This design was run with a modified .lib file in place of the original IHP SG13G2 PDK's. Gate delays, capacitances and power were changed (see the excerpt below), so these are not the results of the original IHP SG13G2. The PDK's .lef, .gds and wire RC files are unchanged.

**src/rtl/alu_arbiter.sv**
```systemverilog
// alu_arbiter: two-requester front end for a shared combinational ALU with a one-entry result slot.
// Build option: define ALU_ARB_RR_EN for round-robin tie-break, else requester 0 has fixed priority.

`ifndef ALU_CTL_WIDTH
`define ALU_CTL_WIDTH 4
`endif
`ifndef ALU_ADD
`define ALU_ADD 4'd0
`endif
`ifndef ALU_SUB
`define ALU_SUB 4'd1
`endif
`ifndef ALU_SLL
`define ALU_SLL 4'd2
`endif
`ifndef ALU_SLT
`define ALU_SLT 4'd3
`endif

module alu_arbiter #(
    parameter int unsigned XLEN  = 32,
    parameter int unsigned CTL_W = `ALU_CTL_WIDTH
) (
    input  logic             clk,
    input  logic             rst,
    input  logic             req0_valid,
    output logic             req0_ready,
    input  logic [CTL_W-1:0] req0_ctl,
    input  logic [XLEN-1:0]  req0_a,
    input  logic [XLEN-1:0]  req0_b,
    input  logic             req1_valid,
    output logic             req1_ready,
    input  logic [CTL_W-1:0] req1_ctl,
    input  logic [XLEN-1:0]  req1_a,
    input  logic [XLEN-1:0]  req1_b,
    output logic [CTL_W-1:0] alu_ctl,
    output logic [XLEN-1:0]  alu_a,
    output logic [XLEN-1:0]  alu_b,
    input  logic [XLEN-1:0]  alu_result,
    output logic             rsp_valid,
    input  logic             rsp_ready,
    output logic             rsp_id,
    output logic [XLEN-1:0]  rsp_result
);

    logic            w_slot_free;
    logic            w_pick1;
    logic            w_grant0;
    logic            w_grant1;
    logic            w_grant;
    logic            r_rsp_valid;
    logic            r_rsp_id;
    logic [XLEN-1:0] r_rsp_result;

    // Slot can be refilled in the same cycle the consumer drains it.
    assign w_slot_free = ~r_rsp_valid | rsp_ready;

`ifdef ALU_ARB_RR_EN
    logic r_last_grant;

    always_ff @(posedge clk or posedge rst) begin
        if (rst) begin
            r_last_grant <= 1'b1;
        end else if (w_grant) begin
            r_last_grant <= w_grant1;
        end
    end

    // On a tie the requester that was not granted last wins.
    assign w_pick1 = req1_valid & (~req0_valid | ~r_last_grant);
`else
    assign w_pick1 = req1_valid & ~req0_valid;
`endif

    assign w_grant0 = ~rst & w_slot_free & req0_valid & ~w_pick1;
    assign w_grant1 = ~rst & w_slot_free & w_pick1;
    assign w_grant  = w_grant0 | w_grant1;

    assign req0_ready = w_grant0;
    assign req1_ready = w_grant1;

    always_comb begin
        alu_ctl = '0;
        alu_a   = '0;
        alu_b   = '0;
        if (w_grant1) begin
            alu_ctl = req1_ctl;
            alu_a   = req1_a;
            alu_b   = req1_b;
        end else if (w_grant0) begin
            alu_ctl = req0_ctl;
            alu_a   = req0_a;
            alu_b   = req0_b;
        end
    end

    always_ff @(posedge clk or posedge rst) begin
        if (rst) begin
            r_rsp_valid  <= 1'b0;
            r_rsp_id     <= 1'b0;
            r_rsp_result <= '0;
        end else if (w_grant) begin
            r_rsp_valid  <= 1'b1;
            r_rsp_id     <= w_grant1;
            r_rsp_result <= alu_result;
        end else if (rsp_ready) begin
            r_rsp_valid  <= 1'b0;
        end
    end

    assign rsp_valid  = r_rsp_valid;
    assign rsp_id     = r_rsp_id;
    assign rsp_result = r_rsp_result;

endmodule

```
**config.mk**
```make
export PLATFORM = ihp-sg13g2
export DESIGN_NAME = alu_arbiter
export DESIGN_NICKNAME = d
export VERILOG_FILES = /design/src/rtl/alu_arbiter.sv
export SDC_FILE = /design/constraint.sdc
export NUM_CORES = 1
export LEC_CHECK = 0
export BUFFER_PORTS_ARGS = -buffer_cell sg13g2_buf_4
export CAP_MARGIN = 40
export CORE_UTILIZATION = 42
export CTS_CLUSTER_SIZE = 6
export DETAILED_ROUTE_END_ITERATION = 10
export GPL_TIMING_DRIVEN = 0
export LIB_FILES = /design/modified/sg13g2_stdcell_typ_1p20V_25C.lib
export PLACE_DENSITY = 0.95
export SETUP_SLACK_MARGIN = 0.1
export SLEW_MARGIN = 20
export SYNTH_ARGS = -nofsm -noshare
export SYNTH_HDL_FRONTEND = slang
export SYNTH_SLANG_ARGS = --single-unit
export TNS_END_PERCENT = 30
```
**constraint.sdc**
```tcl
create_clock -name clk -period 3.8 [get_ports clk]
set_clock_uncertainty 0.2 [all_clocks]
set_input_delay 0.76 -clock clk [delete_from_list [all_inputs] [get_ports clk]]
set_output_delay 0.76 -clock clk [all_outputs]
set_load 0.1 [all_outputs]
```
**ihp-sg13g2_excerpts/config.mk**
```make
# Some lines of ihp-sg13g2/config.mk
# A value set with ?= is a default, which the design's own settings replace.
export DONT_USE_CELLS += \
sg13g2_lgcp_1 \
sg13g2_sighold \
sg13g2_slgcp_1 \
sg13g2_dfrbp_2
export MIN_ROUTING_LAYER    ?= Metal2
export MAX_ROUTING_LAYER    ?= Metal5
```
**ihp-sg13g2_excerpts/tech.lef**
```lef
# Some lines of ihp-sg13g2/lef/sg13g2_tech.lef
LAYER Metal2
  TYPE ROUTING ;
  DIRECTION VERTICAL ;
  PITCH 0.48 ;
  WIDTH 0.20 ;
END Metal2
LAYER Metal3
  TYPE ROUTING ;
  DIRECTION HORIZONTAL ;
  PITCH 0.42 ;
  WIDTH 0.20 ;
END Metal3
LAYER Metal4
  TYPE ROUTING ;
  DIRECTION VERTICAL ;
  PITCH 0.48 ;
  WIDTH 0.20 ;
END Metal4
LAYER Metal5
  TYPE ROUTING ;
  DIRECTION HORIZONTAL ;
  PITCH 0.42 ;
  WIDTH 0.20 ;
END Metal5
# Some lines of ihp-sg13g2/lef/sg13g2_stdcell.lef
SITE CoreSite
  CLASS CORE ;
  SIZE 0.48 BY 3.78 ;
END CoreSite
```
**ihp-sg13g2_excerpts/setRC.tcl**
```tcl
# Some lines of ihp-sg13g2/setRC.tcl
# Resistance in kohm and capacitance in pF, per um of wire. Final timing uses extracted values instead.
set_layer_rc -layer Metal2 -resistance 2.53519E-03 -capacitance 1.69121E-04
set_layer_rc -layer Metal3 -resistance 1.54329E-03 -capacitance 1.82832E-04
set_layer_rc -layer Metal4 -resistance 6.31424E-04 -capacitance 1.66454E-04
set_layer_rc -layer Metal5 -resistance 6.84051E-04 -capacitance 8.57431E-05
set_wire_rc -signal -resistance 2.07259E-03 -capacitance 1.73072E-04
set_wire_rc -clock -resistance 2.48603E-03 -capacitance 1.44812E-04
```
**ihp-sg13g2_excerpts/modified/cells.lib**
```liberty
/* Modified .lib (not the original IHP SG13G2 values) */
/* Excerpt of the modified library that the flow read. Cells: for some kinds of gate, the type with
   the most total area after synthesis (run 1). Some cells of the worst setup path after layout (run
   1) are included. Delay tables are given for some arcs of that path, cut to the rows and columns
   near its slews and loads. The other tables are samples, cut to their first index points. Other
   cells, attributes and tables are omitted. */
/* /design/modified/sg13g2_stdcell_typ_1p20V_25C.lib (modified) */
library (sg13g2_stdcell_typ_1p20V_25C) {
  delay_model : table_lookup;
  capacitive_load_unit (1,pf);
  leakage_power_unit : "1pW";
  time_unit : "1ns";
  voltage_unit : "1V";
  nom_voltage : 1.2;
  power_lut_template (POWER_7x7ds1) {
    variable_1 : input_transition_time;
    variable_2 : total_output_net_capacitance;
  }
  lu_table_template (TIMING_DELAY_7x7ds1) {
    variable_1 : input_net_transition;
    variable_2 : total_output_net_capacitance;
  }
  power_lut_template (passive_POWER_7x1ds1) {
    variable_1 : input_transition_time;
  }
  cell (sg13g2_a21oi_1) {
    area : 9.072;
    cell_leakage_power : 67.5414;
    pin (Y) {
      direction : "output";
      function : "!((A1*A2)+B1)";
      timing () {
        related_pin : "A1";
        timing_sense : negative_unate;
        timing_type : combinational;
        cell_rise (TIMING_DELAY_7x7ds1) {
          index_1 ("0.0186, 0.0966");
          index_2 ("0.001, 0.0234, 0.039");
          values ( \
            "0.0534776, 0.203721, 0.306359", \
            "0.0828185, 0.240725, 0.343846" \
          );
        }
      }
    }
    pin (A1) {
      direction : "input";
      capacitance : 0.00385782;
    }
    pin (A2) {
      direction : "input";
      capacitance : 0.00390335;
    }
    pin (B1) {
      direction : "input";
      capacitance : 0.00368421;
    }
  }
  cell (sg13g2_buf_1) {
    area : 7.2576;
    cell_leakage_power : 78.3251;
    pin (X) {
      direction : "output";
      function : "A";
      timing () {
        related_pin : "A";
        timing_sense : positive_unate;
        timing_type : combinational;
        cell_fall (TIMING_DELAY_7x7ds1) {
          index_1 ("0.0186, 0.0966");
          index_2 ("0.0234, 0.039, 0.0648");
          values ( \
            "0.137022, 0.181323, 0.254213", \
            "0.180513, 0.224898, 0.297847" \
          );
        }
      }
    }
    pin (A) {
      direction : "input";
      capacitance : 0.00235393;
    }
  }
  cell (sg13g2_buf_2) {
    area : 9.072;
    pin (X) {
      direction : "output";
      function : "A";
      timing () {
        related_pin : "A";
        timing_sense : positive_unate;
        timing_type : combinational;
        cell_fall (TIMING_DELAY_7x7ds1) {
          index_1 ("0.0186, 0.0966");
          index_2 ("0.001, 0.0468, 0.078");
          values ( \
            "0.0775306, 0.155661, 0.200287", \
            "0.123607, 0.203389, 0.248122" \
          );
        }
      }
    }
    pin (A) {
      direction : "input";
      capacitance : 0.00272403;
    }
  }
  cell (sg13g2_buf_4) {
    area : 14.5152;
    pin (X) {
      direction : "output";
      function : "A";
      timing () {
        related_pin : "A";
        timing_sense : positive_unate;
        timing_type : combinational;
        cell_rise (TIMING_DELAY_7x7ds1) {
          index_1 ("0.0186, 0.0966, 0.174, 0.3294");
          index_2 ("0.001, 0.0936, 0.156");
          values ( \
            "0.0899956, 0.186019, 0.241927", \
            "0.142954, 0.24048, 0.296097", \
            "0.180428, 0.281094, 0.336497", \
            "0.23624, 0.343722, 0.397722" \
          );
        }
        cell_fall (TIMING_DELAY_7x7ds1) {
          index_1 ("0.0186, 0.0966, 0.174");
          index_2 ("0.001, 0.0936");
          values ( \
            "0.0793046, 0.16084", \
            "0.126803, 0.20962", \
            "0.158147, 0.243613" \
          );
        }
      }
    }
    pin (A) {
      direction : "input";
      capacitance : 0.00385024;
    }
  }
  cell (sg13g2_buf_8) {
    area : 23.5872;
    pin (X) {
      direction : "output";
      function : "A";
      timing () {
        related_pin : "A";
        timing_sense : positive_unate;
        timing_type : combinational;
        cell_fall (TIMING_DELAY_7x7ds1) {
          index_1 ("0.0186, 0.0966, 0.174, 0.3294");
          index_2 ("0.001, 0.1872, 0.312");
          values ( \
            "0.0800618, 0.163302, 0.208664", \
            "0.127251, 0.212028, 0.257466", \
            "0.15867, 0.246195, 0.291652", \
            "0.204056, 0.297788, 0.343322" \
          );
        }
      }
    }
    pin (A) {
      direction : "input";
      capacitance : 0.00890841;
    }
  }
  cell (sg13g2_dfrbpq_1) {
    area : 48.9888;
    cell_leakage_power : 418.623;
    pin (Q) {
      direction : "output";
      function : "IQ";
      timing () {
        related_pin : "CLK";
        timing_sense : non_unate;
        timing_type : rising_edge;
        cell_rise (TIMING_DELAY_7x7ds1) {
          index_1 ("0.0186, 0.0966");
          index_2 ("0.001, 0.0234, 0.039");
          values ( \
            "0.12036, 0.170598, 0.203951", \
            "0.14929, 0.199971, 0.233413" \
          );
        }
      }
    }
    pin (CLK) {
      direction : "input";
      capacitance : 0.00274198;
      internal_power () {
        rise_power (passive_POWER_7x1ds1) {
          index_1 ("0.0186, 0.0966, 0.174");
          values ( \
            "0.017233, 0.0166304, 0.0166716" \
          );
        }
      }
    }
    pin (D) {
      direction : "input";
      capacitance : 0.00140542;
    }
    pin (RESET_B) {
      direction : "input";
      capacitance : 0.00503579;
    }
    ff (IQ,IQN) {
      clear : "RESET_B'";
      clocked_on : "CLK";
      next_state : "D";
    }
  }
  cell (sg13g2_inv_1) {
    area : 5.4432;
    cell_leakage_power : 62.3732;
    pin (Y) {
      direction : "output";
      function : "!(A)";
      timing () {
        related_pin : "A";
        timing_sense : negative_unate;
        timing_type : combinational;
        cell_rise (TIMING_DELAY_7x7ds1) {
          index_1 ("0.0186, 0.0966");
          index_2 ("0.001, 0.0234, 0.039");
          values ( \
            "0.0273511, 0.112913, 0.170422", \
            "0.0529784, 0.169414, 0.229215" \
          );
        }
      }
    }
    pin (A) {
      direction : "input";
      capacitance : 0.00324022;
    }
  }
  cell (sg13g2_mux2_1) {
    area : 18.144;
    cell_leakage_power : 231.559;
    pin (X) {
      direction : "output";
      function : "(!S*A0)+(S*A1)";
      timing () {
        related_pin : "A0";
        timing_sense : positive_unate;
        timing_type : combinational;
        cell_rise (TIMING_DELAY_7x7ds1) {
          index_1 ("0.0186, 0.0966, 0.174");
          index_2 ("0.001, 0.0234");
          values ( \
            "0.0575442, 0.108982", \
            "0.0834113, 0.135091", \
            "0.101014, 0.153344" \
          );
        }
      }
    }
    pin (A0) {
      direction : "input";
      capacitance : 0.00380935;
    }
    pin (A1) {
      direction : "input";
      capacitance : 0.00395192;
    }
    pin (S) {
      direction : "input";
      capacitance : 0.00691892;
    }
  }
  cell (sg13g2_nand2b_1) {
    area : 9.072;
    pin (Y) {
      direction : "output";
      function : "!(!A_N*B)";
      timing () {
        related_pin : "A_N";
        timing_sense : positive_unate;
        timing_type : combinational;
        cell_rise (TIMING_DELAY_7x7ds1) {
          index_1 ("0.0186, 0.0966, 0.174");
          index_2 ("0.001, 0.0234");
          values ( \
            "0.0421928, 0.095226", \
            "0.0692073, 0.122703", \
            "0.0862448, 0.14023" \
          );
        }
      }
    }
    pin (A_N) {
      direction : "input";
      capacitance : 0.00219734;
    }
    pin (B) {
      direction : "input";
      capacitance : 0.00296486;
    }
  }
  cell (sg13g2_nand4_1) {
    area : 10.8864;
    cell_leakage_power : 65.016;
    pin (Y) {
      direction : "output";
      function : "!(A*B*C*D)";
      internal_power () {
        related_pin : "D";
        rise_power (POWER_7x7ds1) {
          index_1 ("0.0186, 0.0966, 0.174");
          index_2 ("0.001, 0.0234");
          values ( \
            "0.00400844, 0.00394405", \
            "0.00366118, 0.00380117", \
            "0.00370004, 0.00370558" \
          );
        }
      }
    }
    pin (A) {
      direction : "input";
      capacitance : 0.00281361;
    }
    pin (B) {
      direction : "input";
      capacitance : 0.00295013;
    }
    pin (C) {
      direction : "input";
      capacitance : 0.00296849;
    }
    pin (D) {
      direction : "input";
      capacitance : 0.00293935;
    }
  }
  cell (sg13g2_nor3_2) {
    area : 16.3296;
    cell_leakage_power : 113.283;
    pin (Y) {
      direction : "output";
      function : "!(A+B+C)";
      timing () {
        related_pin : "A";
        timing_sense : negative_unate;
        timing_type : combinational;
        cell_rise (TIMING_DELAY_7x7ds1) {
          index_1 ("0.0186, 0.0966, 0.174");
          index_2 ("0.001, 0.0468");
          values ( \
            "0.0879737, 0.345886", \
            "0.119562, 0.380357", \
            "0.138317, 0.407746" \
          );
        }
      }
    }
    pin (A) {
      direction : "input";
      capacitance : 0.00731481;
    }
    pin (B) {
      direction : "input";
      capacitance : 0.00730479;
    }
    pin (C) {
      direction : "input";
      capacitance : 0.00707625;
    }
  }
  cell (sg13g2_o21ai_1) {
    area : 9.072;
    cell_leakage_power : 130.439;
    pin (Y) {
      direction : "output";
      function : "!((A1+A2)*B1)";
      timing () {
        related_pin : "A2";
        timing_sense : negative_unate;
        timing_type : combinational;
        cell_rise (TIMING_DELAY_7x7ds1) {
          index_1 ("0.174, 0.3294");
          index_2 ("0.001, 0.0234");
          values ( \
            "0.119396, 0.315475", \
            "0.152159, 0.386641" \
          );
        }
      }
      internal_power () {
        related_pin : "B1";
        rise_power (POWER_7x7ds1) {
          index_1 ("0.0186, 0.0966, 0.174");
          index_2 ("0.001, 0.0234, 0.039");
          values ( \
            "0.0022785, 0.00296946, 0.0029592", \
            "0.00207216, 0.00265191, 0.00270434", \
            "0.00227165, 0.00245729, 0.00264074" \
          );
        }
      }
    }
    pin (A1) {
      direction : "input";
      capacitance : 0.0034727;
    }
    pin (A2) {
      direction : "input";
      capacitance : 0.00344082;
    }
    pin (B1) {
      direction : "input";
      capacitance : 0.00330592;
    }
  }
}
```
(results with the modified .lib)
; ---- After elaboration in Yosys (flattened, before gate mapping)
; Index checks and enable logic that the tools add are counted.
; Widths: inputs -> output; s select.
[word_totals]
out_inout_bits = 104
ff_bits = 34
in_bits = 173
elab_cells = 23
[classes]
reduce_logical = 1
mux = 8
bitwise_logic = 11
[ops]
columns = cell, count
row1 = $mux 32, 4
row2 = $mux 4, 2
row3 = $and 1x1->1, 5
row4 = $not 1->1, 4
row5 = $mux 1, 2
row6 = $or 1x1->1, 2
row7 = $reduce_bool 2->1, 1

; ---- Longest topological paths before layout
; Gate-level depths: netlist (run 1).
[logic_depth]
depth_word = 7
mapped_depth = 7
depth_no_buf = 3

; ---- Worst setup path before layout (run 1)
; OpenSTA, ideal clock, no wires.
[synth_path]
path_kind = in2out
startpoint = in rst
endpoint = out alu_a[25]
n_path_buf = 1
path_slack_ns = 0.503
path_stages = 4
arrival_ns = 2.337
required_time_ns = 2.840
cell_sequence = inv_1 -> buf_1 -> nand4_1 -> o21ai_1
[synth_via]
elab_chain_cells = 6
word_cells_on_any_way = 7
classes_between = mux: 2 / bitwise: 5
[synth_lines]
columns = item, line_no
row1 = from (decl), 25  ; input logic rst,
row2 = $not 1->1 *, "75, 76"
row3 = $and 1x1->1 *, "75, 76"
row4 = $and 1x1->1 (2 in a row), 75  ; assign w_grant0 = ~rst & w_slot_free & req0_valid & ~w_pick1;
row5 = $mux 32, 90  ; end else if (w_grant0) begin
row6 = $mux 32 *, 86  ; if (w_grant1) begin
row7 = to (decl), 37  ; output logic [XLEN-1:0] alu_a,
; Every way passes the cells marked *; elsewhere a longest branch is shown, timed or not.

; ---- Worst setup path after layout (run 1)
[layout_path]
startpoint = in rsp_ready
endpoint = out alu_ctl[0]
[layout_via]
elab_chain_cells = 6
word_cells_on_any_way = 7
classes_between = mux: 2 / bitwise: 5
[layout_lines]
columns = item, line_no
row1 = from (decl), 41  ; input logic rsp_ready,
row2 = $or 1x1->1 *, 56  ; assign w_slot_free = ~r_rsp_valid | rsp_ready;
row3 = $and 1x1->1 *, "75, 76"
row4 = $and 1x1->1 (2 in a row), 75
row5 = $mux 4, 90
row6 = $mux 4 *, 86
row7 = to (decl), 36  ; output logic [CTL_W-1:0] alu_ctl,
; Marked as above.

; ---- The excerpt's cells in the synthesized netlist (run 1)
[synth_cells_by_type]
columns = cell, count, area_um2
row1 = dfrbpq_1, 34, 1665.6
row2 = nand4_1, 69, 751.2
row3 = o21ai_1, 69, 626.0
row4 = mux2_1, 32, 580.6
row5 = inv_1, 72, 391.9
row6 = buf_1, 22, 159.7
row7 = buf_8, 5, 117.9
row8 = buf_2, 6, 54.4
row9 = nor3_2, 1, 16.3
row10 = buf_4, 1, 14.5
row11 = a21oi_1, 1, 9.1
row12 = nand2b_1, 1, 9.1
row13 = types not in the excerpt (4), 4, 38.1
row14 = total, 317, 4434.4

; ---- Cell delays on the worst setup path of the routed design (run 1)
; Extracted parasitics: loads include the wires, and delays are computed at the effective capacitance, not at the whole load.
[layout_launch]
path_kind = in2out
port_arrival_ns = 0.7600
[layout_path_arcs]
columns = cell, pins, edge_in_out, input_wire_delay_ns, input_slew_ns, fanout, output_load_pF, cell_delay_ns, t_out_ns
row1 = buf_4, A to X, rise to rise, 0.0002, 0.0005, 2, 0.0098, 0.0867, 0.8470
row2 = nand2b_1, A_N to Y, rise to rise, 0.0001, 0.0335, 1, 0.0061, 0.0595, 0.9066
row3 = buf_2, A to X, rise to rise, 0.0001, 0.0339, 8, 0.0466, 0.1689, 1.0756
row4 = nand4_1, D to Y, rise to fall, 0.0009, 0.1296, 1, 0.0046, 0.1184, 1.1949
row5 = buf_2, A to X, fall to fall, 0.0000, 0.0835, 6, 0.0333, 0.1712, 1.3661
row6 = buf_4, A to X, fall to fall, 0.0004, 0.0812, 3, 0.0164, 0.1310, 1.4976
row7 = buf_1, A to X, fall to fall, 0.0001, 0.0366, 8, 0.0419, 0.1992, 1.6969
row8 = buf_8, A to X, fall to fall, 0.0003, 0.1704, 3, 0.0266, 0.1691, 1.8663
row9 = buf_1, A to X, fall to fall, 0.0006, 0.0394, 8, 0.0545, 0.2355, 2.1023
row10 = o21ai_1, A2 to Y, fall to rise, 0.0021, 0.2194, 1, 0.0096, 0.2080, 2.3124
row11 = buf_4, A to X, rise to rise, 0.0001, 0.1653, 1, 0.1069, 0.2869, 2.5994
[layout_path_end]
arrival_ns = 2.6018
required_time_ns = 2.8400
path_slack_ns = 0.2382

(results with the modified .lib)
==> out/metrics.yaml, run 1 <==
worst_setup_path:
  critical_path.startpoint_type: "primary input"
  cp-end-kind: "primary output"
  critical_path.slowest_cell: "buf_4"
  crit_chain: "buf_4, nand2b_1, buf_2, nand4_1, buf_2, buf_4, buf_1, buf_8, buf_1, o21ai_1, buf_4"
  cp.required_ns: 2.84
  crit_type: "primary input to primary output"
  crit_family: "buffers and inverters"
  cpPeakStageDelay_ns: 0.29
  reg2reg_to: "rsp_result[8]"
  path_buf_inv: 8
  critPathMostFrequentCell: "buf_4"
  critPathArrivalTime_ns: 2.60
  r2r_setup_slack_ns: 2.06
  reg2reg_depth: 5
  worst-path-max-fanout: 8
  r2r_start: "rsp_valid"
grt:
  grt_pass1_wl_microns: 31300
  grt_pass1_vias: 3658
  antenna_found_initial: 0
  grt_max_degree: 9
  globalRoute.totalOverflow: 0
  grtUsageTotal_pct: 15.3
die:
  start_util_pct: 44.1
  dieArea_sq_um: 19000
  design.core.area_sq_um: 10000
  die_h_microns: 138
  tap_cells: 0
  io_pins: 277
  rows: 26
  die_w_microns: 138
clock_tree:
  cts_tree: "done"
  numClockSinks: 34
  insertion_delay_ns: 0.29
  cts_setup_buffers: 0
  htreeDepth: 3
  clk_pin_slew_ns: 0.05
  ctsHoldBuffers: 0
  root_buffer: "buf_4"
  cts_resized: 0
  cts_buffers: 9
  clockBufferDepth: 2
routing:
  drc: 0
  drt_iter0_drc: 335
  dr.pass1.iters: 4
  routed_via_density: 5.93
  ant_nets: 0
  wl_per_cell_microns: 34.1
  num_vias: 3818
  finalWirelength_microns: 22000
run:
  cap_violations: 0
synth:
  avgSynthCellArea_sq_um: 14.0
  synth.distinct_cells: 16
  synth_nets: 490
  synthCells: 317
  syn-cell-area_sq_um: 4430
  synth.yosys.seq_area_share_pct: 37.6
  yosysWarnings: 1
  synth_seq_cells: 34
final_layout:
  mostFrequentLayoutCell: "buf_4"
  fin_util_pct: 88.4
  multi_input_area_sq_um: 2030
  area_growth_syn_to_layout_pct: 100
  antenna_cells: 0
  drive_above_1_share_pct: 47.2
  fillers: 312
  fin_nets: 813
  final_cell_mix: "buf_4, inv_1, nand4_1, o21ai_1, buf_1"
  ff_latch_area_sq_um: 1670
sta:
  whs_ns: 0.0494
  fin_crit_sh_pct: 93.7
  worst_slew_pin_slew_ns: 0.416
  hold_violations: 0
  rsz0062_at_grt: "no"
  max_freq_mhz: 281
  drv_fanout: 0
  fin_setup_tns_ns: 0
  drv_slew: 0
  period_minus_slack_ns: 3.56
  slew_headroom_pct: 83.4
  setup_violations: 0
power:
  p_per_area_nw_per_um2: 219
  clockPowerShare_pct: 12.4
  irDropWorstVdd_v: 0.00280
  comb_power_share_pct: 41.7
  seqPwrFrac_pct: 46.0
  intPower_mw: 1.33
  power_leakage_nw: 151
  switchingPower_uw: 613
  switching_share_pct: 31.6
hold_path:
  min-delay-start: "rsp_result[26]"
  whs_path_depth: 1
  whs_endpoint: "rsp_result[26]"
  hold_path.class: "flip-flop to flip-flop"
placed_design:
  numPortBuffers: 275
  dpl.hpwl_microns: 18600
  place_congestion: 0.651
outcome:
  status: "complete, no violations"
[how the worst max path moves through the flow]
stage	startpoint	endpoint	slack, ns	cells after the start
after floorplan	rst	alu_a[25]	0.50	4
after global placement	rst	alu_a[26]	0.16	6
after detailed placement	rsp_ready	alu_a[30]	0.32	11
after CTS	rsp_ready	alu_a[30]	0.24	11
after global routing	rsp_ready	alu_ctl[0]	0.17	11
final	rsp_ready	alu_ctl[0]	0.24	11
[synth_stat cells]
| cell type | number | area (sq um) |
|---|---|---|
| dfrbpq_1 | 34 | 1670 |
| inv_1 | 72 | 392 |
| buf_8 | 5 | 118 |
| buf_4 | 1 | 14.5 |
| nor2b_1 | 1 | 9.07 |
| o21ai_1 | 69 | 626 |
| nand2b_1 | 1 | 9.07 |
| nand4_1 | 69 | 751 |
| buf_2 | 6 | 54.4 |
| buf_1 | 22 | 160 |
| a21oi_1 | 1 | 9.07 |
| mux2_1 | 32 | 581 |
| nor3_1 | 1 | 9.07 |
| nand3_1 | 1 | 9.07 |
| nor3_2 | 1 | 16.3 |
| nor2_2 | 1 | 10.9 |
[per-layer routing]
metal   vias up  track usage (%)  routed length (microns)
Metal1     1784                -                        -
Metal2     1826             38.8                    10900
Metal3      198             23.1                     9730
Metal4       10            0.878                     1210
Metal5        -            0.428                      171
[power groups by stage]
| stage | registers [mW] | logic (mW) | clock network, mW |
|---|---|---|---|
| 6_report | 0.892 | 0.809 | 0.240 |
| 5_1_grt | 0.895 | 0.829 | 0.256 |
| 4_1_cts | 0.891 | 0.807 | 0.240 |
| 3_5_place_dp | 0.898 | 0.801 | 0 |
| 3_3_place_gp | 0.894 | 0.776 | 0 |
| 2_1_floorplan | 1.10 | 0.257 | 0 |
[registers in the layout, indices dropped and copies added, names as in the netlist]
register and count:
rsp_id 1, rsp_result 32, rsp_valid 1
[area by class of cell]
| cell class | instances | area share, % |
|---|---|---|
| clock buffers | 15 | 2.08 |
| multi-input cells | 177 | 22.9 |
| plain buffers | 34 | 3.90 |
| repair buffers | 312 | 48.0 |
| flip-flops and latches | 34 | 18.8 |
| inverters | 72 | 4.41 |
[metrics by stage]
stage	instances	cell area, sq um	setup WS [ns]	power [mW]
after global routing	644	8880	0.171	1.98
final	644	8880	0.238	1.94
after global placement	592	8430	0.162	1.67
after detailed placement	629	8690	0.322	1.70
after CTS	644	8880	0.241	1.94
after floorplan	317	4430	0.503	1.36
[kinds of logic after synthesis]
| kind of cell | count (synthesis) | share of synthesized area, % |
|---|---|---|
| muxes | 32 | 13.1 |
| DFF | 34 | 37.6 |
| and+or+nand+nor | 75 | 18.4 |
| AOI/OAI and AO/OA | 70 | 14.3 |
| buffers and inverters | 106 | 16.7 |
Note: power is estimated with default switching activity, not from simulation.
==> run 2: changes to the inputs <==
--- a/config.mk
+++ b/config.mk
@@ -11,6 +11,7 @@
 export CTS_CLUSTER_SIZE = 6
 export DETAILED_ROUTE_END_ITERATION = 10
 export GPL_TIMING_DRIVEN = 0
+export HOLD_SLACK_MARGIN = 0.08
 export LIB_FILES = /design/modified/sg13g2_stdcell_typ_1p20V_25C.lib
 export PLACE_DENSITY = 0.95
 export SETUP_SLACK_MARGIN = 0.1
(results with the modified .lib)
==> run 2 against run 1 <==
Effect of this change: combinational power grew 13%; core utilization grew 4.9 points; setup slack lost 0.0050 ns; clock power grew 8%; largest cell class unchanged; cell area grew 5.5%; sequential share of layout area shrank 0.98 points; critical path depth is the same; total power grew 6.4%.
==> out/metrics.yaml, run 2 (synthesized netlist as in run 1, its figures left out) <==
outcome:
  status: "complete, no violations"
sta:
  period_minus_slack_ns: 3.57  # +0.00500 ns
  worst_slew_pin_slew_ns: 0.518  # +0.103 ns
  fin_crit_sh_pct: 93.9  # +0.13 points
  drv_fanout: 0  # unchanged
  fin_setup_tns_ns: 0  # unchanged
  rsz0062_at_grt: "no"
  drv_slew: 0  # unchanged
  slew_headroom_pct: 79.3  # -4.1 points
  setup_violations: 0  # unchanged
  max_freq_mhz: 280  # -0.14%
  hold_violations: 0  # unchanged
routing:
  wl_metal3_microns: 11100  # +14%
  wl_metal2_microns: 11900  # +9.9%
  dr.pass1.iters: 4  # unchanged
  finalWirelength_microns: 25900  # +18%
  drc: 0  # unchanged
  wl_per_cell_microns: 38.5  # +13%
  wl_metal4_microns: 2630  # +120%
  num_vias: 4326  # +13%
  ant_nets: 0  # unchanged
  routed_via_density: 6.42  # +8.3%
  drt_iter0_drc: 487  # +45%
clock_tree:
  root_buffer: "buf_4"
  numClockSinks: 34  # unchanged
  htreeDepth: 3  # unchanged
  cts_resized: 0  # unchanged
  insertion_delay_ns: 0.30  # about the same
  clockBufferDepth: 2  # unchanged
  cts_buffers: 9  # unchanged
  cts_tree: "done"
  clk_pin_slew_ns: 0.05  # about the same
power:
  power_leakage_nw: 139  # -8.2%
  switching_share_pct: 32.0  # +0.43 points
  irDropWorstVdd_v: 0.00192  # -31%
  intPower_mw: 1.40  # +5.7%
  p_per_area_nw_per_um2: 220  # +0.80%
  comb_power_share_pct: 44.4  # +2.7 points
  seqPwrFrac_pct: 43.0  # -3.0 points
  switchingPower_uw: 660  # +7.8%
  clockPowerShare_pct: 12.6  # +0.2 points
worst_setup_path:
  crit_chain: "buf_4, nand2b_1, buf_2, nand4_1, buf_2, buf_4, buf_1, buf_8, buf_1, o21ai_1, buf_4"
  startpoint: "rsp_ready"
  critPathMostFrequentCell: "buf_4"
  r2r_setup_slack_ns: 1.88  # -0.18 ns
  reg2reg_to: "rsp_result[7]"
  cpPeakStageDelay_ns: 0.29  # about the same
  reg2reg_depth: 5  # unchanged
  r2r_start: "rsp_valid"
  cp-end-kind: "primary output"
  critical_path.startpoint_type: "primary input"
  critical_path.slowest_cell: "buf_4"
  cp.required_ns: 2.84  # about the same
  worst-path-max-fanout: 8  # unchanged
  critPathArrivalTime_ns: 2.61  # about the same
  crit_end: "alu_a[30]"
  crit_type: "primary input to primary output"
final_layout:
  fin_util_pct: 93.2  # +4.9 points
  mostFrequentLayoutCell: "buf_4"
  largest_reg_flops: 32  # unchanged
  fin_nets: 843  # +3.7%
  fillers: 221  # -29%
  drive_above_1_share_pct: 45.1  # -2.1 points
  antenna_cells: 0  # unchanged
  area_growth_syn_to_layout_pct: 111
  design_area_sq_um: 9370  # +5.5%
  final_cell_mix: "buf_4, inv_1, nand4_1, o21ai_1, buf_1"
  final_cells: 674  # +4.7%
die:
  io_pins: 277  # unchanged
  start_util_pct: 44.1  # unchanged
  rows: 26  # unchanged
  die_w_microns: 138  # unchanged
  dieArea_sq_um: 19000  # unchanged
  design.core.area_sq_um: 10000  # unchanged
  die_h_microns: 138  # unchanged
  tap_cells: 0  # unchanged
hold_path:
  hold_path.class: "flip-flop to flip-flop"
  min-delay-start: "rsp_result[7]"
placed_design:
  dp_cells: 629  # unchanged
  dpl.hpwl_microns: 18600  # unchanged
  numPortBuffers: 275  # unchanged
  place_congestion: 0.651  # unchanged
  dpl_cell_area_sq_um: 8690  # unchanged
grt:
  grt_pass1_vias: 4047  # +11%
  grtUsageTotal_pct: 17.9  # +2.6 points
  grt_max_degree: 9  # unchanged
  globalRoute.totalOverflow: 0  # unchanged
  antenna_found_initial: 0  # unchanged
  grt_pass1_wl_microns: 36300  # +16%
run:
  cap_violations: 0  # unchanged
run 2: changes by cell type in the layout (fill, tap and decap cells not counted):
cell,delta
dlygate4sd3_1,+30
run 2: layout make-up:
type	count	area (sq um)	share of cell area, %
flip-flops and latches	34	1670	17.8
multi-input cells	177	2030	21.7
inverters	72	392	4.18
plain buffers	34	347	3.70
repair buffers	342	4750	50.7
clock buffers	15	185	1.98
run 2: power groups by stage:
stage / Sequential (mW) / Clock, mW / Combinational (mW)
5_1_grt: 0.890 / 0.265 / 0.935
3_5_place_dp: 0.898 / 0 / 0.801
2_1_floorplan: 1.10 / 0 / 0.257
3_3_place_gp: 0.894 / 0 / 0.776
4_1_cts: 0.883 / 0.240 / 0.896
6_report: 0.888 / 0.259 / 0.917
run 2: metal layers:
metal | GRT usage, % | up-vias | share of wire [%]
Metal5 | 0.353 | - | 0.84
Metal4 | 2.58 | 16 | 10
Metal3 | 26.4 | 350 | 43
Metal2 | 45.0 | 2114 | 46
Metal1 | - | 1846 | -
run 2: metrics by stage:
| stage | power [mW] | setup WS (ns) | hold slack, ns |
|---|---|---|---|
| global placement | 1.67 | 0.162 | 0.0353 |
| global route | 2.09 | 0.160 | 0.106 |
| detailed placement | 1.70 | 0.322 | 0.0362 |
| floorplan | 1.36 | 0.503 | 0.247 |
| finish | 2.06 | 0.233 | 0.0964 |
| CTS | 2.02 | 0.241 | 0.0802 |
run 2: how the worst min path moves through the flow:
| stage | end | slack [ns] | cells past startpoint |
|---|---|---|---|
| finish | rsp_result[7] | 0.1 | 1 |
| detailed placement | rsp_result[3] | 0.04 | 1 |
| floorplan | rsp_result[0] | 0.25 | 1 |
| global route | rsp_result[7] | 0.11 | 1 |
| CTS | rsp_result[7] | 0.08 | 1 |
| global placement | rsp_result[31] | 0.04 | 1 |
run 2: critical path, delay by kind of cell:
kind	cells	cell delay [ns]
buffers and inverters	8	1.46
AO/OA/AOI/OAI	1	0.21
AND/OR/NAND/NOR	2	0.18
run 2: repair_timing:
item	in CTS	in global routing
endpoints found under the hold margin	30	0
setup endpoints to repair	0	0
setup buffers	0	0
hold buffers	30	0
==> run 3: changes to the inputs <==
--- a/config.mk
+++ b/config.mk
@@ -10,10 +10,10 @@
 export CORE_UTILIZATION = 42
 export CTS_CLUSTER_SIZE = 6
 export DETAILED_ROUTE_END_ITERATION = 10
-export GPL_TIMING_DRIVEN = 0
 export HOLD_SLACK_MARGIN = 0.08
 export LIB_FILES = /design/modified/sg13g2_stdcell_typ_1p20V_25C.lib
 export PLACE_DENSITY = 0.95
+export REMOVE_ABC_BUFFERS = 1
 export SETUP_SLACK_MARGIN = 0.1
 export SLEW_MARGIN = 20
 export SYNTH_ARGS = -nofsm -noshare
(results with the modified .lib)
==> run 3 against run 2 <==
Effect of this change: combinational power fell by 2.5%; fmax is 3.5% higher; highest routed layer unchanged; critical path depth down 2; first-iteration DRC count decreased by 14%; non-clock buffer count fell by 17; setup slack gained 0.12 ns; sequential share of layout area up 0.42 points.
==> out/metrics.yaml, run 3 (synthesized netlist as in run 1, its figures left out) <==
worst_setup_path:
  r2r_start: "rsp_valid"
  cp.required_ns: 2.84  # about the same
  reg2reg_depth: 4  # -1
  critPathArrivalTime_ns: 2.49  # -0.12 ns
  worst-path-max-fanout: 8  # unchanged
  r2r_setup_slack_ns: 2.00  # +0.12 ns
  crit_end: "alu_a[17]"
  reg2reg_to: "rsp_result[18]"
  cp-end-kind: "primary output"
  crit_type: "primary input to primary output"
  critical_path.startpoint_type: "primary input"
  startpoint: "rst"
sta:
  whs_ns: 0.0876  # -0.00886 ns
  drv_slew: 0  # unchanged
  max_freq_mhz: 290  # +3.5%
  drv_fanout: 0  # unchanged
  hold_violations: 0  # unchanged
  setup_violations: 0  # unchanged
  fin_crit_sh_pct: 90.7  # -3.2 points
  rsz0062_at_grt: "no"
  slew_headroom_pct: 77.5  # -1.8 points
  period_minus_slack_ns: 3.45  # -0.121 ns
  fin_ws_ns: 0.355  # +0.121 ns
  worst_slew_pin_slew_ns: 0.564  # +0.0462 ns
routing:
  drt_iter0_drc: 418  # -14%
  num_vias: 3972  # -8.2%
  routed_via_density: 6.05  # -5.8%
  dr.pass1.iters: 4  # unchanged
  wl_per_cell_microns: 36.3  # -5.5%
  finalWirelength_microns: 23900  # -7.9%
  ant_nets: 0  # unchanged
  drc: 0  # unchanged
die:
  rows: 26  # unchanged
  start_util_pct: 44.1  # unchanged
  tap_cells: 0  # unchanged
  design.core.area_sq_um: 10000  # unchanged
  io_pins: 277  # unchanged
  die_w_microns: 138  # unchanged
  die_h_microns: 138  # unchanged
  dieArea_sq_um: 19000  # unchanged
clock_tree:
  htreeDepth: 3  # unchanged
  insertion_delay_ns: 0.29  # about the same
  clk_pin_slew_ns: 0.05  # about the same
  cts_buffers: 9  # unchanged
  cts_tree: "done"
  root_buffer: "buf_4"
  cts_resized: 0  # unchanged
  numClockSinks: 34  # unchanged
  ctsHoldBuffers: 29  # -3.3%
  clockBufferDepth: 2  # unchanged
  cts_setup_buffers: 0  # unchanged
run:
  cap_violations: 0  # unchanged
final_layout:
  multi_input_area_sq_um: 2030  # unchanged
  ff_latch_area_sq_um: 1670  # unchanged
  area_growth_syn_to_layout_pct: 106
  fillers: 257  # +16%
  fin_nets: 826  # -2.0%
  drive_above_1_share_pct: 45.1  # -0.051 points
  largest_reg_flops: 32  # unchanged
  design_area_sq_um: 9160  # -2.3%
  final_cell_mix: "buf_4, inv_1, nand4_1, o21ai_1, buf_1"
  antenna_cells: 0  # unchanged
  mostFrequentLayoutCell: "buf_4"
grt:
  gr-usage-metal2_pct: 41.3  # -3.6 points
  grt_pass1_vias: 4048  # +0.025%
  globalRoute.totalOverflow: 0  # unchanged
  grt_use_metal4_pct: 2.15  # -0.44 points
  metal3_usage_pct: 25.5  # -0.90 points
  grt_max_degree: 9  # unchanged
  grt_pass1_wl_microns: 33900  # -6.6%
  grtUsageTotal_pct: 16.8  # -1.1 points
  antenna_found_initial: 0  # unchanged
  top_usage_layer: "Metal2"
power:
  power_leakage_nw: 145  # +4.3%
  irDropWorstVdd_v: 0.00279  # +45%
  p_per_area_nw_per_um2: 222  # +0.96%
placed_design:
  dpl.hpwl_microns: 17800  # -4.2%
  pre_cts_slack_ns: 0.530  # +0.208 ns
  place_congestion: 0.651  # about the same
  dpl_cell_area_sq_um: 8500  # -2.3%
  numPortBuffers: 276  # +0.36%
hold_path:
  hold_path.class: "flip-flop to flip-flop"
outcome:
  status: "complete, no violations"
## run 3: changes by cell type in the layout (fill, tap and decap cells not counted), sizes merged
cell / change
dlygate4sd3: -1
buf: -16
## run 3: area by class of cell
class                      count  share of cell area, %
multi-input combinational    177                   22.2
inverter                      72                   4.28
sequential                    34                   18.2
timing repair buffer         359                   53.3
clock buffer                  15                   2.02
## run 3: layer usage
metal | vias to the layer above | share of wire [%] | routed length [microns]
Metal1 | 1809 | - | -
Metal2 | 1877 | 46 | 10900
Metal3 | 278 | 45 | 10700
Metal4 | 8 | 8.7 | 2090
Metal5 | - | 0.75 | 180
## run 3: worst min path at each step
stage	start	to	slack, ns	cells past startpoint
floorplan	rsp_result[0]	rsp_result[0]	0.25	1
global placement	rsp_result[18]	rsp_result[18]	0.04	1
detailed placement	rsp_result[6]	rsp_result[6]	0.04	1
CTS	rsp_result[18]	rsp_result[18]	0.08	1
global route	rsp_result[13]	rsp_result[13]	0.09	1
finish	rsp_result[13]	rsp_result[13]	0.09	1
## run 3: worst max-delay path, cell delays in order
cell and delay (ns):
buf_4 0.09, inv_1 0.10, buf_1 0.29, buf_1 0.29, buf_1 0.23, buf_1 0.25
nand4_1 0.14, o21ai_1 0.08, buf_4 0.26
## run 3: per-stage QoR
step	TNS (ns)	std cells	total power, mW	util (%)
floorplan	-213.16	283	1.35	-
global placement	0	613	1.67	84.6
detailed placement	0	613	1.68	84.6
CTS	0	657	2.01	91.1
global route	0	657	2.07	91.1
finish	0	657	2.04	91.1
## run 3: report_power, final
group          switching (mW)  internal [mW]  total, mW
clock network           0.101          0.153      0.254
logic                   0.516          0.378      0.894
registers              0.0285          0.860      0.889
